$ cat src/rtl/alu_pkg.sv
// alu_pkg: shared widths, opcode encodings and FSM state encoding for the
// logic-unit issuer. Opcodes are listed for reference by the logic-unit bank
// and its consumers; the issuer forwards them without interpreting them.
package alu_pkg;

  localparam int WIDTH = 16;
  localparam int OP_W  = 3;

  localparam logic [OP_W-1:0] OP_OR   = 3'd0;
  localparam logic [OP_W-1:0] OP_NOR  = 3'd1;
  localparam logic [OP_W-1:0] OP_AND  = 3'd2;
  localparam logic [OP_W-1:0] OP_NAND = 3'd3;
  localparam logic [OP_W-1:0] OP_XOR  = 3'd4;
  localparam logic [OP_W-1:0] OP_XNOR = 3'd5;
  localparam logic [OP_W-1:0] OP_NOT  = 3'd6;
  localparam logic [OP_W-1:0] OP_PASS = 3'd7;

  typedef enum logic [1:0] {
    IDLE    = 2'd0,
    DRIVE   = 2'd1,
    CAPTURE = 2'd2
  } issuer_state_t;

endpackage

$ cat src/rtl/resp_fifo2.sv
// resp_fifo2: two-entry first-word-fall-through response buffer.
//   clk, rst_n  clock, async active-low reset (also flushes all entries)
//   push        write push_data (accepted when not full, or when popping)
//   push_data   entry to store
//   pop         consume head (ignored when empty)
//   head        oldest entry, reads 0 when empty
//   valid       buffer non-empty
//   count       number of stored entries (0..2)
module resp_fifo2 #(
  parameter int DW = 18
) (
  input  logic          clk,
  input  logic          rst_n,
  input  logic          push,
  input  logic [DW-1:0] push_data,
  input  logic          pop,
  output logic [DW-1:0] head,
  output logic          valid,
  output logic [1:0]    count
);

  logic [DW-1:0] mem [2];
  logic          wr_ptr;
  logic          rd_ptr;
  logic [1:0]    cnt;
  logic          do_push;
  logic          do_pop;

  assign do_pop  = pop && (cnt != 2'd0);
  // When full, a simultaneous pop frees the slot the write pointer is on.
  assign do_push = push && ((cnt != 2'd2) || do_pop);

  always_ff @(posedge clk or negedge rst_n) begin
    if (!rst_n) begin
      mem[0] <= '0;
      mem[1] <= '0;
      wr_ptr <= 1'b0;
      rd_ptr <= 1'b0;
      cnt    <= 2'd0;
    end else begin
      if (do_push) begin
        mem[wr_ptr] <= push_data;
        wr_ptr      <= ~wr_ptr;
      end
      if (do_pop) begin
        rd_ptr <= ~rd_ptr;
      end
      case ({do_push, do_pop})
        2'b10:   cnt <= cnt + 2'd1;
        2'b01:   cnt <= cnt - 2'd1;
        default: cnt <= cnt;
      endcase
    end
  end

  assign valid = (cnt != 2'd0);
  assign head  = valid ? mem[rd_ptr] : '0;
  assign count = cnt;

endmodule

$ cat src/rtl/alu_logic_issuer.sv
// alu_logic_issuer: accepts one (op, a, b) command per handshake, drives
// registered operands to the combinational logic-unit bank, waits SETTLE
// cycles and captures the bank result with zero/negative flags into a
// two-entry response buffer.
//   clk, rst_n                 clock, async active-low reset
//   cmd_valid/ready/op/a/b     command handshake
//   alu_a/alu_b/alu_op         registered operands to the logic-unit bank
//   alu_result                 result returned by the bank
//   rsp_valid/ready/data/zero/neg  response handshake (head of buffer)
//   busy                       a command is in flight
//
// state   | meaning
// IDLE    | waiting for a command; ready while the buffer has room
// DRIVE   | operands held on alu_*; settle counter running down
// CAPTURE | alu_result sampled and pushed into the response buffer
module alu_logic_issuer
  import alu_pkg::*;
#(
  parameter int WIDTH  = alu_pkg::WIDTH,
  parameter int OP_W   = alu_pkg::OP_W,
  parameter int SETTLE = 1
) (
  input  logic             clk,
  input  logic             rst_n,
  input  logic             cmd_valid,
  output logic             cmd_ready,
  input  logic [OP_W-1:0]  cmd_op,
  input  logic [WIDTH-1:0] cmd_a,
  input  logic [WIDTH-1:0] cmd_b,
  output logic [WIDTH-1:0] alu_a,
  output logic [WIDTH-1:0] alu_b,
  output logic [OP_W-1:0]  alu_op,
  input  logic [WIDTH-1:0] alu_result,
  output logic             rsp_valid,
  input  logic             rsp_ready,
  output logic [WIDTH-1:0] rsp_data,
  output logic             rsp_zero,
  output logic             rsp_neg,
  output logic             busy
);

  localparam logic [3:0] SETTLE_LOAD = 4'(SETTLE - 1);

  issuer_state_t    state;
  logic [3:0]       settle_cnt;
  logic [1:0]       fifo_count;
  logic             accept;
  logic             push;
  logic [WIDTH+1:0] push_data;
  logic [WIDTH+1:0] head;

  // Accepting only with a free slot guarantees CAPTURE never meets a full buffer.
  assign cmd_ready = rst_n && (state == IDLE) && (fifo_count < 2'd2);
  assign accept    = cmd_valid && cmd_ready;

  always_ff @(posedge clk or negedge rst_n) begin
    if (!rst_n) begin
      state      <= IDLE;
      settle_cnt <= 4'd0;
      alu_a      <= '0;
      alu_b      <= '0;
      alu_op     <= '0;
    end else begin
      case (state)
        IDLE: begin
          if (accept) begin
            alu_a      <= cmd_a;
            alu_b      <= cmd_b;
            alu_op     <= cmd_op;
            settle_cnt <= SETTLE_LOAD;
            state      <= DRIVE;
          end
        end
        DRIVE: begin
          if (settle_cnt == 4'd0) begin
            state <= CAPTURE;
          end else begin
            settle_cnt <= settle_cnt - 4'd1;
          end
        end
        CAPTURE: begin
          state <= IDLE;
        end
        default: begin
          state <= IDLE;
        end
      endcase
    end
  end

  assign busy = (state != IDLE);

  // Flags are fixed at capture so the head entry never recomputes them.
  assign push      = (state == CAPTURE);
  assign push_data = {alu_result, (alu_result == '0), alu_result[WIDTH-1]};

  resp_fifo2 #(
    .DW (WIDTH + 2)
  ) u_resp_fifo2 (
    .clk       (clk),
    .rst_n     (rst_n),
    .push      (push),
    .push_data (push_data),
    .pop       (rsp_ready),
    .head      (head),
    .valid     (rsp_valid),
    .count     (fifo_count)
  );

  assign rsp_data = head[WIDTH+1:2];
  assign rsp_zero = head[1];
  assign rsp_neg  = head[0];

endmodule
$ cat config.mk
export PLATFORM = asap7
export DESIGN_NAME = alu_logic_issuer
export DESIGN_NICKNAME = d
export VERILOG_FILES = /design/src/rtl/alu_pkg.sv /design/src/rtl/resp_fifo2.sv /design/src/rtl/alu_logic_issuer.sv
export SDC_FILE = /design/constraint.sdc
export NUM_CORES = 1
export LEC_CHECK = 0
export BUFFER_PORTS_ARGS = -buffer_cell BUFx2_ASAP7_75t_R
export CORE_AREA = 1 1 11.2 11.4
export CORNER = TC
export CTS_CLUSTER_DIAMETER = 5
export DETAILED_ROUTE_END_ITERATION = 12
export DIE_AREA = 0 0 12.2 12.4
export PLACE_DENSITY_LB_ADDON = 0.08
export REMOVE_ABC_BUFFERS = 1
export SLEW_MARGIN = 10
export SYNTH_ARGS = -nofsm -noshare
export SYNTH_HDL_FRONTEND = slang
export SYNTH_SLANG_ARGS = --single-unit
$ cat constraint.sdc
# times in ps, capacitances in fF
create_clock -name clk -period 360 [get_ports clk]
set_input_delay 18 -clock clk [delete_from_list [all_inputs] [get_ports clk]]
set_output_delay 18 -clock clk [all_outputs]
set_load 0.5 [all_outputs]
==> run_results.csv, run 1 <==
group,metric,value,unit
logic_synthesis,yosysSeqAreaShare,53.42,%
logic_synthesis,netlist-cell-type-count,29,
critical_path,crit_type,"reg2out",
power_and_ir_drop,leakage,53.62,nW
timing,setup_viol,0,
finish,finalNonFillerCells,796,
routing,viasPerCell,5.990,
logic_synthesis,synth_area_per_cell,0.1464,um2
critical_path,r2r_end,"u_resp_fifo2.mem[18]",
global_routing,grt_max_degree,81,
critical_path,crit_chain,"BUFx3 > NAND2x1 > OA211x2 > BUFx2",
power_and_ir_drop,p_per_area,16280,mW/mm2
clocking,cts_max_level,3,
logic_synthesis,syn-instance-count,383,
global_routing,use_m4,2.763,%
global_routing,grt_pass1_vias,4486,
timing,slew_headroom,49.52,%
logic_synthesis,yosysWarnings,1,
critical_path,worst_ep_arrival_time,295,ps
logic_synthesis,async_reset_ff_share,100.0,%
critical_path,cp-end-kind,"output pin",
routing,wl_per_cell,1.597,um
logic_synthesis,yosys.area_share.simple,14.88,%
critical_path,cp_num_cells,4,
routing,vias,4768,
power_and_ir_drop,p_total,1.311,mW
placement,gp_congestion,0.5351,
critical_path,startpoint,"u_resp_fifo2.count[1]",
finish,fillerInstances,510,
timing,finalWorstSetupSlack,47.33,ps
clocking,cts_tree,"done",
job,cap_viol_max_count,0,
clocking,root_buffer,"BUFx2",
floorplanning,pin_count,111,
floorplanning,core,104.2,um2
routing,firstDrtPassIters,4,
critical_path,rr_worst_depth,5,
clocking,cts_setup_buffers,0,
timing,tightest_slew,161.6,ps
status,status,"finished, final reports clean",
clocking,post_cts_resized,0,
timing,skew,8.145,ps
hold_path,holdCritPathClass,"in2async",
critical_path,cp_max_fo,19,
critical_path,critPathBufInv,2,
clocking,postCtsHoldBufs,129,
finish,drive_gt1_share,45.42,%
routing,drc_errors,0,
global_routing,grt.m2_usage,21.51,%
timing,fmax,3198,MHz
floorplanning,start_util,53.82,%
clocking,clock_path_buffers,2,
critical_path,critPathMaxStageDelay,68,ps
finish,fin_nets,770,
finish,area_delta_synth_final,43.64,%
floorplanning,fp.dieArea,151.3,um2
critical_path,ff2ff_setup_slack,55,ps
placement,place_ws,79.11,ps
critical_path,crit_path_end,"rsp_data[15]",
routing,drt_iter0_markers,149,
critical_path,required,342,ps
timing,final-max-slew-violation-count,0,
finish,n_antenna_cell,0,
logic_synthesis,synth_comb_area_leader,"compound AO/OA/AOI/OAI gates",
global_routing,grt_pass1_wl,2021,um
placement,post-dp-hpwl,773.2,um
critical_path,rr_startpoint,"state[1]",
finish,design_area,80.53,um2
timing,min_period,312.7,ps
logic_synthesis,synth_compound_area_share,21.64,%
placement,place_area,68.03,um2
clocking,numCtsBuffers,9,
timing,hold_violations,0,
logic_synthesis,syn_area,56.06,um2
finish,post-route-util,77.31,%
critical_path,cp-start-kind,"flip-flop",
global_routing,use_m3,21.17,%
floorplanning,fp.dieH,12.40,um
routing,ant_nets,0,
global_routing,grt.overflow.total,0,
logic_synthesis,synth_fa_ha_area_share,0,%
floorplanning,die_w,12.20,um
global_routing,track_usage,10.19,%
critical_path,crit_slowest_cell,"DFFASRHQNx1",
logic_synthesis,synth_seq_cells,79,
clocking,cts_num_sinks,79,
timing,min_period_over_period,86.85,%
logic_synthesis,ys.flop_type,"DFFASRHQNx1",
timing,rsz0062_at_grt,"no",
floorplanning,rows,38,
placement,io_buffers,110,
placement,post-place-cells,626,
clocking,insertion_delay,67,ps
power_and_ir_drop,vdd_ir_drop_max,7.766,mV
clocking,clk_pin_slew,38,ps
global_routing,gr-max-usage-layer,"M2",
routing,wl,1271,um
critical_path,path_delay_family,"flip-flops",
logic_synthesis,synth_xor_area_share,0.8583,%
## power breakdown
group	leakage (nW)	internal, mW	switching (mW)	total (mW)
Combinational	39.1	0.364	0.306	0.670
Sequential	13.3	0.417	0.0910	0.509
Clock	1.29	0.0457	0.0860	0.132
Total	53.6	0.827	0.483	1.31
## cell usage in the layout, fill, tap and decap left out, types with 2 or more instances in the layout
| cell | Yosys | routed |
|---|---|---|
| DFFASRHQNx1 | 79 | 79 |
| NOR2x1 | 36 | 36 |
| AOI21x1 | 18 | 18 |
| BUFx3 | 5 | 4 |
| AND2x2 | 3 | 3 |
| OAI21x1 | 7 | 7 |
| OR4x1 | 3 | 3 |
| OR3x1 | 3 | 3 |
| INVx1 | 58 | 58 |
| AO21x1 | 62 | 62 |
| NAND2x1 | 23 | 23 |
| TIEHIx1 | 1 | 79 |
| AO21x2 | 8 | 8 |
| BUFx6f | 5 | 2 |
| AND4x1 | 3 | 3 |
| OA211x2 | 21 | 21 |
| OA21x2 | 2 | 2 |
| INVx3 | 0 | 3 |
| AND3x1 | 18 | 18 |
| XNOR2x2 | 2 | 2 |
| BUFx2 | 17 | 276 |
## cells in the mapped netlist (2+ instances only)
cell	number	area share, %
AND2x2	3	0.47
AND3x1	18	2.8
AND4x1	3	0.55
AO21x1	62	9.7
AO21x2	8	1.5
AOI21x1	18	3.7
BUFx2	17	2.2
BUFx3	5	0.78
BUFx6f	5	1.3
DFFASRHQNx1	79	53
INVx1	58	4.5
NAND2x1	23	3.6
NOR2x1	36	5.6
OA211x2	21	4.4
OA21x2	2	0.36
OAI21x1	7	1.5
OR3x1	3	0.47
OR4x1	3	0.55
XNOR2x2	2	0.57
## layer usage
metal  vias up  routed length, um
M7           -                  0
M6           0                  0
M1        1831                  -
M5           0                 65
M3         312                642
M2        2560                426
M4          65                136
## sequential cells by signal (all words and copies together) (netlist names)
register,count
alu_op,3
state,2
u_resp_fifo2.count,2
u_resp_fifo2.rd_ptr,1
u_resp_fifo2.mem,34
settle_cnt,4
alu_a,16
alu_b,16
u_resp_fifo2.wr_ptr,1
## cells by family after synthesis
kind of cell | count (synthesis)
compound gates | 120
simple gates | 93
buf+inv | 87
flops | 79
xor+xnor | 3
other cells | 1
## worst min-delay path by stage
stage	end	slack, ps	cells past startpoint
finish	u_resp_fifo2.mem[0]	4	4
global route	alu_a[11]	0.5	4
CTS	u_resp_fifo2.mem[18]	-31	2
detailed placement	alu_a[2]	43	2
global placement	alu_b[10]	43	2
floorplan	alu_a[0]	-3	0
## through the flow
| step | TNS (ps) | hold slack [ps] |
|---|---|---|
| 2_1_floorplan | -3223 | -3.163 |
| 3_3_place_gp | 0 | 42.79 |
| 3_5_place_dp | 0 | 43.01 |
| 4_1_cts | 0 | -30.99 |
| 5_1_grt | 0 | 0.5374 |
| 6_report | 0 | 4.027 |
## layout make-up
| cell class | instances | area (um2) | share of cell area [%] |
|---|---|---|---|
| Clock buffer | 13 | 1.050 | 1.304 |
| Timing Repair Buffer | 271 | 20.09 | 24.95 |
| Sequential cell | 79 | 29.95 | 37.19 |
| Inverter | 59 | 2.595 | 3.223 |
| Tap cell | 76 | 2.216 | 2.752 |
| Tie cell | 79 | 3.455 | 4.291 |
| Clock inverter | 3 | 0.2187 | 0.2716 |
| Multi-Input combinational cell | 216 | 20.95 | 26.02 |
## worst min-delay path: stages
cell	delay, ps
BUFx2	13
BUFx2	19
BUFx2	19
BUFx6f	39
No activity file was read; power rests on OpenSTA's default activity.
==> run 2: changes to the inputs <==
Settings changed: BUFFER_PORTS_ARGS -buffer_cell BUFx2_ASAP7_75t_R to default, DONT_BUFFER_PORTS from default to 1.
==> run 2 against run 1 <==
Against the previous run: sequential power grew 2%; clock skew shrank 1.7 ps; clock power grew 15%; register-to-register slack lost 5 ps; non-clock buffer count shrank 49; sequential cell count is the same; global-route usage shrank 1.1 points; total power shrank 2.6%; worst hold slack gained 1.5 ps; core utilization shrank 3.1 points.
==> run_results.csv, run 2 (synthesized netlist as in run 1, its figures left out) <==
group,metric,value,unit
routing,vias,4567,
critical_path,crit_type,"reg2out",
routing,wl,1282,um
global_routing,track_usage,9.095,%
timing,final-max-slew-violation-count,0,
global_routing,grt_max_degree,80,
placement,gp_congestion,0.5137,
finish,final_common_cell,"BUFx2",
timing,tightest_slew,127.1,ps
timing,slew_headroom,60.27,%
finish,fin_nets,721,
timing,finalWorstSetupSlack,48.93,ps
timing,rsz0062_at_grt,"no",
critical_path,cp-end-kind,"output pin",
floorplanning,fp.dieH,12.40,um
routing,viasPerCell,6.114,
finish,fillerInstances,494,
timing,tns,0,ps
routing,drc_errors,0,
power_and_ir_drop,p_comb_share,47.6,%
clocking,cts_setup_buffers,0,
clocking,root_buffer,"BUFx2",
finish,top_regs,"u_resp_fifo2.mem (34), alu_a (16), alu_b (16)",
global_routing,grt_pass1_wl,1792,um
placement,post-dp-hpwl,707.7,um
floorplanning,fp.dieArea,151.3,um2
clocking,postCtsHoldBufs,107,
timing,hold_violations,0,
power_and_ir_drop,p_per_area,16510,mW/mm2
critical_path,cp_max_fo,19,
floorplanning,rows,38,
timing,setup_viol,0,
hold_path,hold_path_depth,4,
routing,drt_iter0_markers,125,
finish,drive_gt1_share,41.43,%
timing,fmax,3215,MHz
finish,regMostFlops,"u_resp_fifo2.mem",
finish,largest_reg_flops,34,
routing,ant_nets,0,
job,cap_viol_max_count,0,
floorplanning,pin_count,111,
clocking,cts_tree,"done",
power_and_ir_drop,p_clk_share,11.9,%
placement,place_ws,72.80,ps
placement,post-place-cells,517,
power_and_ir_drop,leakage,50.40,nW
finish,seqCellArea,29.95,um2
hold_path,holdCritPathClass,"in2reg",
floorplanning,die_w,12.20,um
critical_path,worst_ep_arrival_time,293,ps
power_and_ir_drop,vdd_ir_drop_max,6.502,mV
critical_path,ff2ff_setup_slack,50,ps
clocking,clock_path_buffers,2,
critical_path,cp-start-kind,"flip-flop",
critical_path,required,342,ps
routing,wl_per_cell,1.716,um
clocking,cts_max_level,3,
clocking,cts_num_sinks,79,
finish,layout_common_cells,"BUFx2, DFFASRHQNx1, TIEHIx1",
clocking,clk_pin_slew,39,ps
timing,min_period_over_period,86.41,%
finish,n_antenna_cell,0,
power_and_ir_drop,p_seq_share,40.5,%
power_and_ir_drop,switchingPower,0.4766,mW
finish,finalNonFillerCells,747,
floorplanning,core,104.2,um2
floorplanning,start_util,53.82,%
power_and_ir_drop,p_int,0.7998,mW
routing,firstDrtPassIters,4,
clocking,insertion_delay,66,ps
finish,multiInputGateArea,20.95,um2
timing,skew,6.427,ps
clocking,numCtsBuffers,9,
placement,io_buffers,0,
timing,min_period,311.1,ps
global_routing,grt_pass1_vias,3849,
status,status,"finished, final reports clean",
power_and_ir_drop,p_sw_share,37.34,%
power_and_ir_drop,p_total,1.276,mW
global_routing,grt.overflow.total,0,
critical_path,rr_worst_depth,5,
finish,area_delta_synth_final,37.92,%
## run 2: per-stage QoR
| step | hold slack, ps | area, um2 | util (%) |
|---|---|---|---|
| 2_1_floorplan | -3.163 | 56.95 | - |
| 6_report | 5.479 | 77.32 | 74.23 |
| 4_1_cts | -33.57 | 69.52 | 66.74 |
| 5_1_grt | 0.6964 | 77.32 | 74.23 |
| 3_3_place_gp | -1.552 | 59.98 | 57.59 |
| 3_5_place_dp | -2.082 | 59.98 | 57.59 |
## run 2: metal layers
metal / vias to the layer above / GRT usage (%) / wire, um
M7: - / 0 / 0
M6: 0 / 0 / 0
M5: 0 / 3.459 / 57
M4: 73 / 3.026 / 125
M3: 280 / 18.44 / 669
M2: 2481 / 19.93 / 430
M1: 1733 / - / -
## run 2: layout make-up
class                   count  area share, %
clock buffers              12          1.565
clock inverters             4         0.4149
inverters                  59          3.357
multi-input cells         216          27.10
flip-flops and latches     79          38.73
well taps                  76          2.866
tie cells                  79          4.469
repair buffers            222          21.50
## run 2: path summary, 6_finish.rpt
kind,start,to
max,u_resp_fifo2.count[1],rsp_data[15]
min,alu_result[0],u_resp_fifo2.mem[20]
max reg2reg,u_resp_fifo2.count[1],u_resp_fifo2.mem[25]
min reg2reg,settle_cnt[3],settle_cnt[3]
max in group asynchronous,rst_n,alu_a[15]
min in group asynchronous,rst_n,u_resp_fifo2.mem[18]
## run 2: worst max-delay path: stages (launching register included)
cell         delay, ps
DFFASRHQNx1         94
NAND2x1             63
OA211x2             65
## run 2: power by group through the flow
stage	registers, mW	clock network (mW)	logic, mW
2_1_floorplan	0.539	0	0.382
3_3_place_gp	0.523	0	0.459
3_5_place_dp	0.525	0	0.464
4_1_cts	0.515	0.153	0.581
5_1_grt	0.525	0.160	0.642
6_report	0.517	0.152	0.607
==> run 3: changes to the inputs <==
Settings changed: CTS_CLUSTER_SIZE from default to 25, GPL_ROUTABILITY_DRIVEN from default to 0, SETUP_SLACK_MARGIN from default to 50.0.
==> run 3 against run 2 <==
Against the previous run: total power down 2.6%; count of clock-buffer cells in the layout did not move; die area unchanged; critical path depth increased by 2; final cell count fell by 1.1%; design area down 0.68%; setup slack better by 10 ps; maximum frequency rose by 3.5%; non-clock buffer count decreased by 8; routed wire length is essentially flat; via count shrank 1.0%; highest routed layer unchanged.
==> run_results.csv, run 3 (synthesized netlist as in run 1, its figures left out) <==
group,metric,value,unit
timing,min_period,300.7,ps
finish,final_common_cell,"BUFx2",
timing,skew,5.929,ps
global_routing,track_usage,9.175,%
routing,viasPerCell,6.116,
clocking,clk_pin_slew,38,ps
power_and_ir_drop,vdd_ir_drop_max,6.201,mV
critical_path,worst_ep_arrival_time,349,ps
clocking,cts_num_sinks,79,
power_and_ir_drop,leakage,49.88,nW
finish,post-route-util,73.73,%
routing,drc_errors,0,
floorplanning,fp.dieArea,151.3,um2
floorplanning,fp.dieH,12.40,um
global_routing,grt.overflow.total,0,
finish,top_regs,"u_resp_fifo2.mem (34), alu_a (16), alu_b (16)",
finish,drive_gt1_share,40.87,%
critical_path,critPathMaxStageDelay,99,ps
clocking,cts_max_level,3,
routing,ant_nets,0,
critical_path,crit_slowest_cell,"DFFASRHQNx1",
routing,wl_per_cell,1.733,um
floorplanning,rows,38,
timing,final-max-slew-violation-count,0,
critical_path,required,408,ps
clocking,insertion_delay,66,ps
critical_path,crit_type,"reg2reg",
timing,hold_violations,0,
timing,setup_viol,0,
critical_path,critPathBufInv,0,
status,status,"finished, final reports clean",
finish,regMostFlops,"u_resp_fifo2.mem",
routing,wl_m2,430,um
critical_path,cp-start-kind,"flip-flop",
clocking,numCtsBuffers,9,
placement,io_buffers,0,
finish,layout_common_cells,"BUFx2, DFFASRHQNx1, TIEHIx1",
finish,fin_nets,713,
clocking,cts_setup_buffers,0,
placement,post-dp-hpwl,707.7,um
global_routing,grt_max_degree,80,
floorplanning,pin_count,111,
critical_path,ff2ff_setup_slack,59,ps
routing,drt_iter0_markers,143,
finish,design_area,76.79,um2
placement,place_area,59.98,um2
timing,min_period_over_period,83.53,%
clocking,clock_path_buffers,2,
hold_path,holdCritPathClass,"in2reg",
routing,vias,4520,
routing,dr_wl_m4,119,um
critical_path,path_delay_family,"flip-flops",
finish,n_antenna_cell,0,
finish,largest_reg_flops,34,
routing,wl,1281,um
floorplanning,die_w,12.20,um
global_routing,grt_pass1_wl,1805,um
critical_path,crit_chain,"OR2x2 > OA211x2 > NAND2x2 > AO21x2",
job,cap_viol_max_count,0,
clocking,cts_tree,"done",
timing,fmax,3326,MHz
critical_path,cp_max_fo,17,
routing,firstDrtPassIters,3,
global_routing,grt_pass1_vias,3908,
routing,m3WireLength,679,um
clocking,root_buffer,"BUFx2",
timing,tightest_slew,140.3,ps
floorplanning,core,104.2,um2
power_and_ir_drop,p_per_area,16190,mW/mm2
floorplanning,start_util,53.82,%
critical_path,cp-end-kind,"flip-flop",
timing,slew_headroom,56.15,%
finish,area_delta_synth_final,36.98,%
timing,rsz0062_at_grt,"no",
-- run 3: cell types whose count changed in the layout (fill, tap and decap cells not counted), sizes merged --
cell / before / now
BUF: 234 / 226
-- run 3: path summary, 6_finish.rpt --
check	start	end	depth (start not counted)
setup / recovery	u_resp_fifo2.count[1]	u_resp_fifo2.mem[10]	4
hold / removal	alu_result[15]	u_resp_fifo2.mem[18]	4
setup reg to reg	u_resp_fifo2.count[1]	u_resp_fifo2.mem[10]	4
hold reg to reg	settle_cnt[3]	settle_cnt[3]	1
max in group asynchronous	rst_n	alu_b[14]	4
min in group asynchronous	rst_n	u_resp_fifo2.mem[32]	4
-- run 3: metal layers --
metal	part of all wire (%)	up-vias	GRT usage (%)
M3	53	309	18.92
M6	0	0	0
M1	-	1717	-
M4	9.3	68	3.026
M5	4.1	0	3.652
M2	34	2426	19.60
M7	0	-	0
-- run 3: what timing repair did --
action / CTS / global route
endpoints found under the setup margin: 1 / 0
hold buffers: 108 / 98
hold endpoints to repair: 151 / 54
-- run 3: worst reg2reg max path: stages (launching register included) --
cell         delay, ps
DFFASRHQNx1         99
OR2x2               38
OA211x2             57
NAND2x2             53
AO21x2              38
-- run 3: power breakdown --
part           internal (mW)  total, mW  switching [mW]
combinational          0.297      0.575           0.278
clock                 0.0601      0.150          0.0901
sequential             0.417      0.518           0.101
-- run 3: metrics by stage --
stage	setup TNS [ps]	power, mW	setup slack [ps]	std cells	hold slack (ps)
final	0	1.243	59.31	739	5.206
after global routing	0	1.293	49.83	739	0.1232
after CTS	0	1.208	60.31	641	-39.66
after detailed placement	0	0.9880	72.80	517	-2.082
after global placement	0	0.9820	79.39	517	-1.552
after floorplan	-3223	0.9208	-127.6	433	-3.163
-- run 3: area by class of cell --
cell class,instances,area [um2]
Clock buffer,12,1.210
Clock inverter,4,0.3208
Inverter,59,2.595
Sequential cell,79,29.95
Tie cell,79,3.455
Tap cell,76,2.216
Multi-Input combinational cell,216,21.01
Timing Repair Buffer,214,16.04
Fill cell,483,27.37
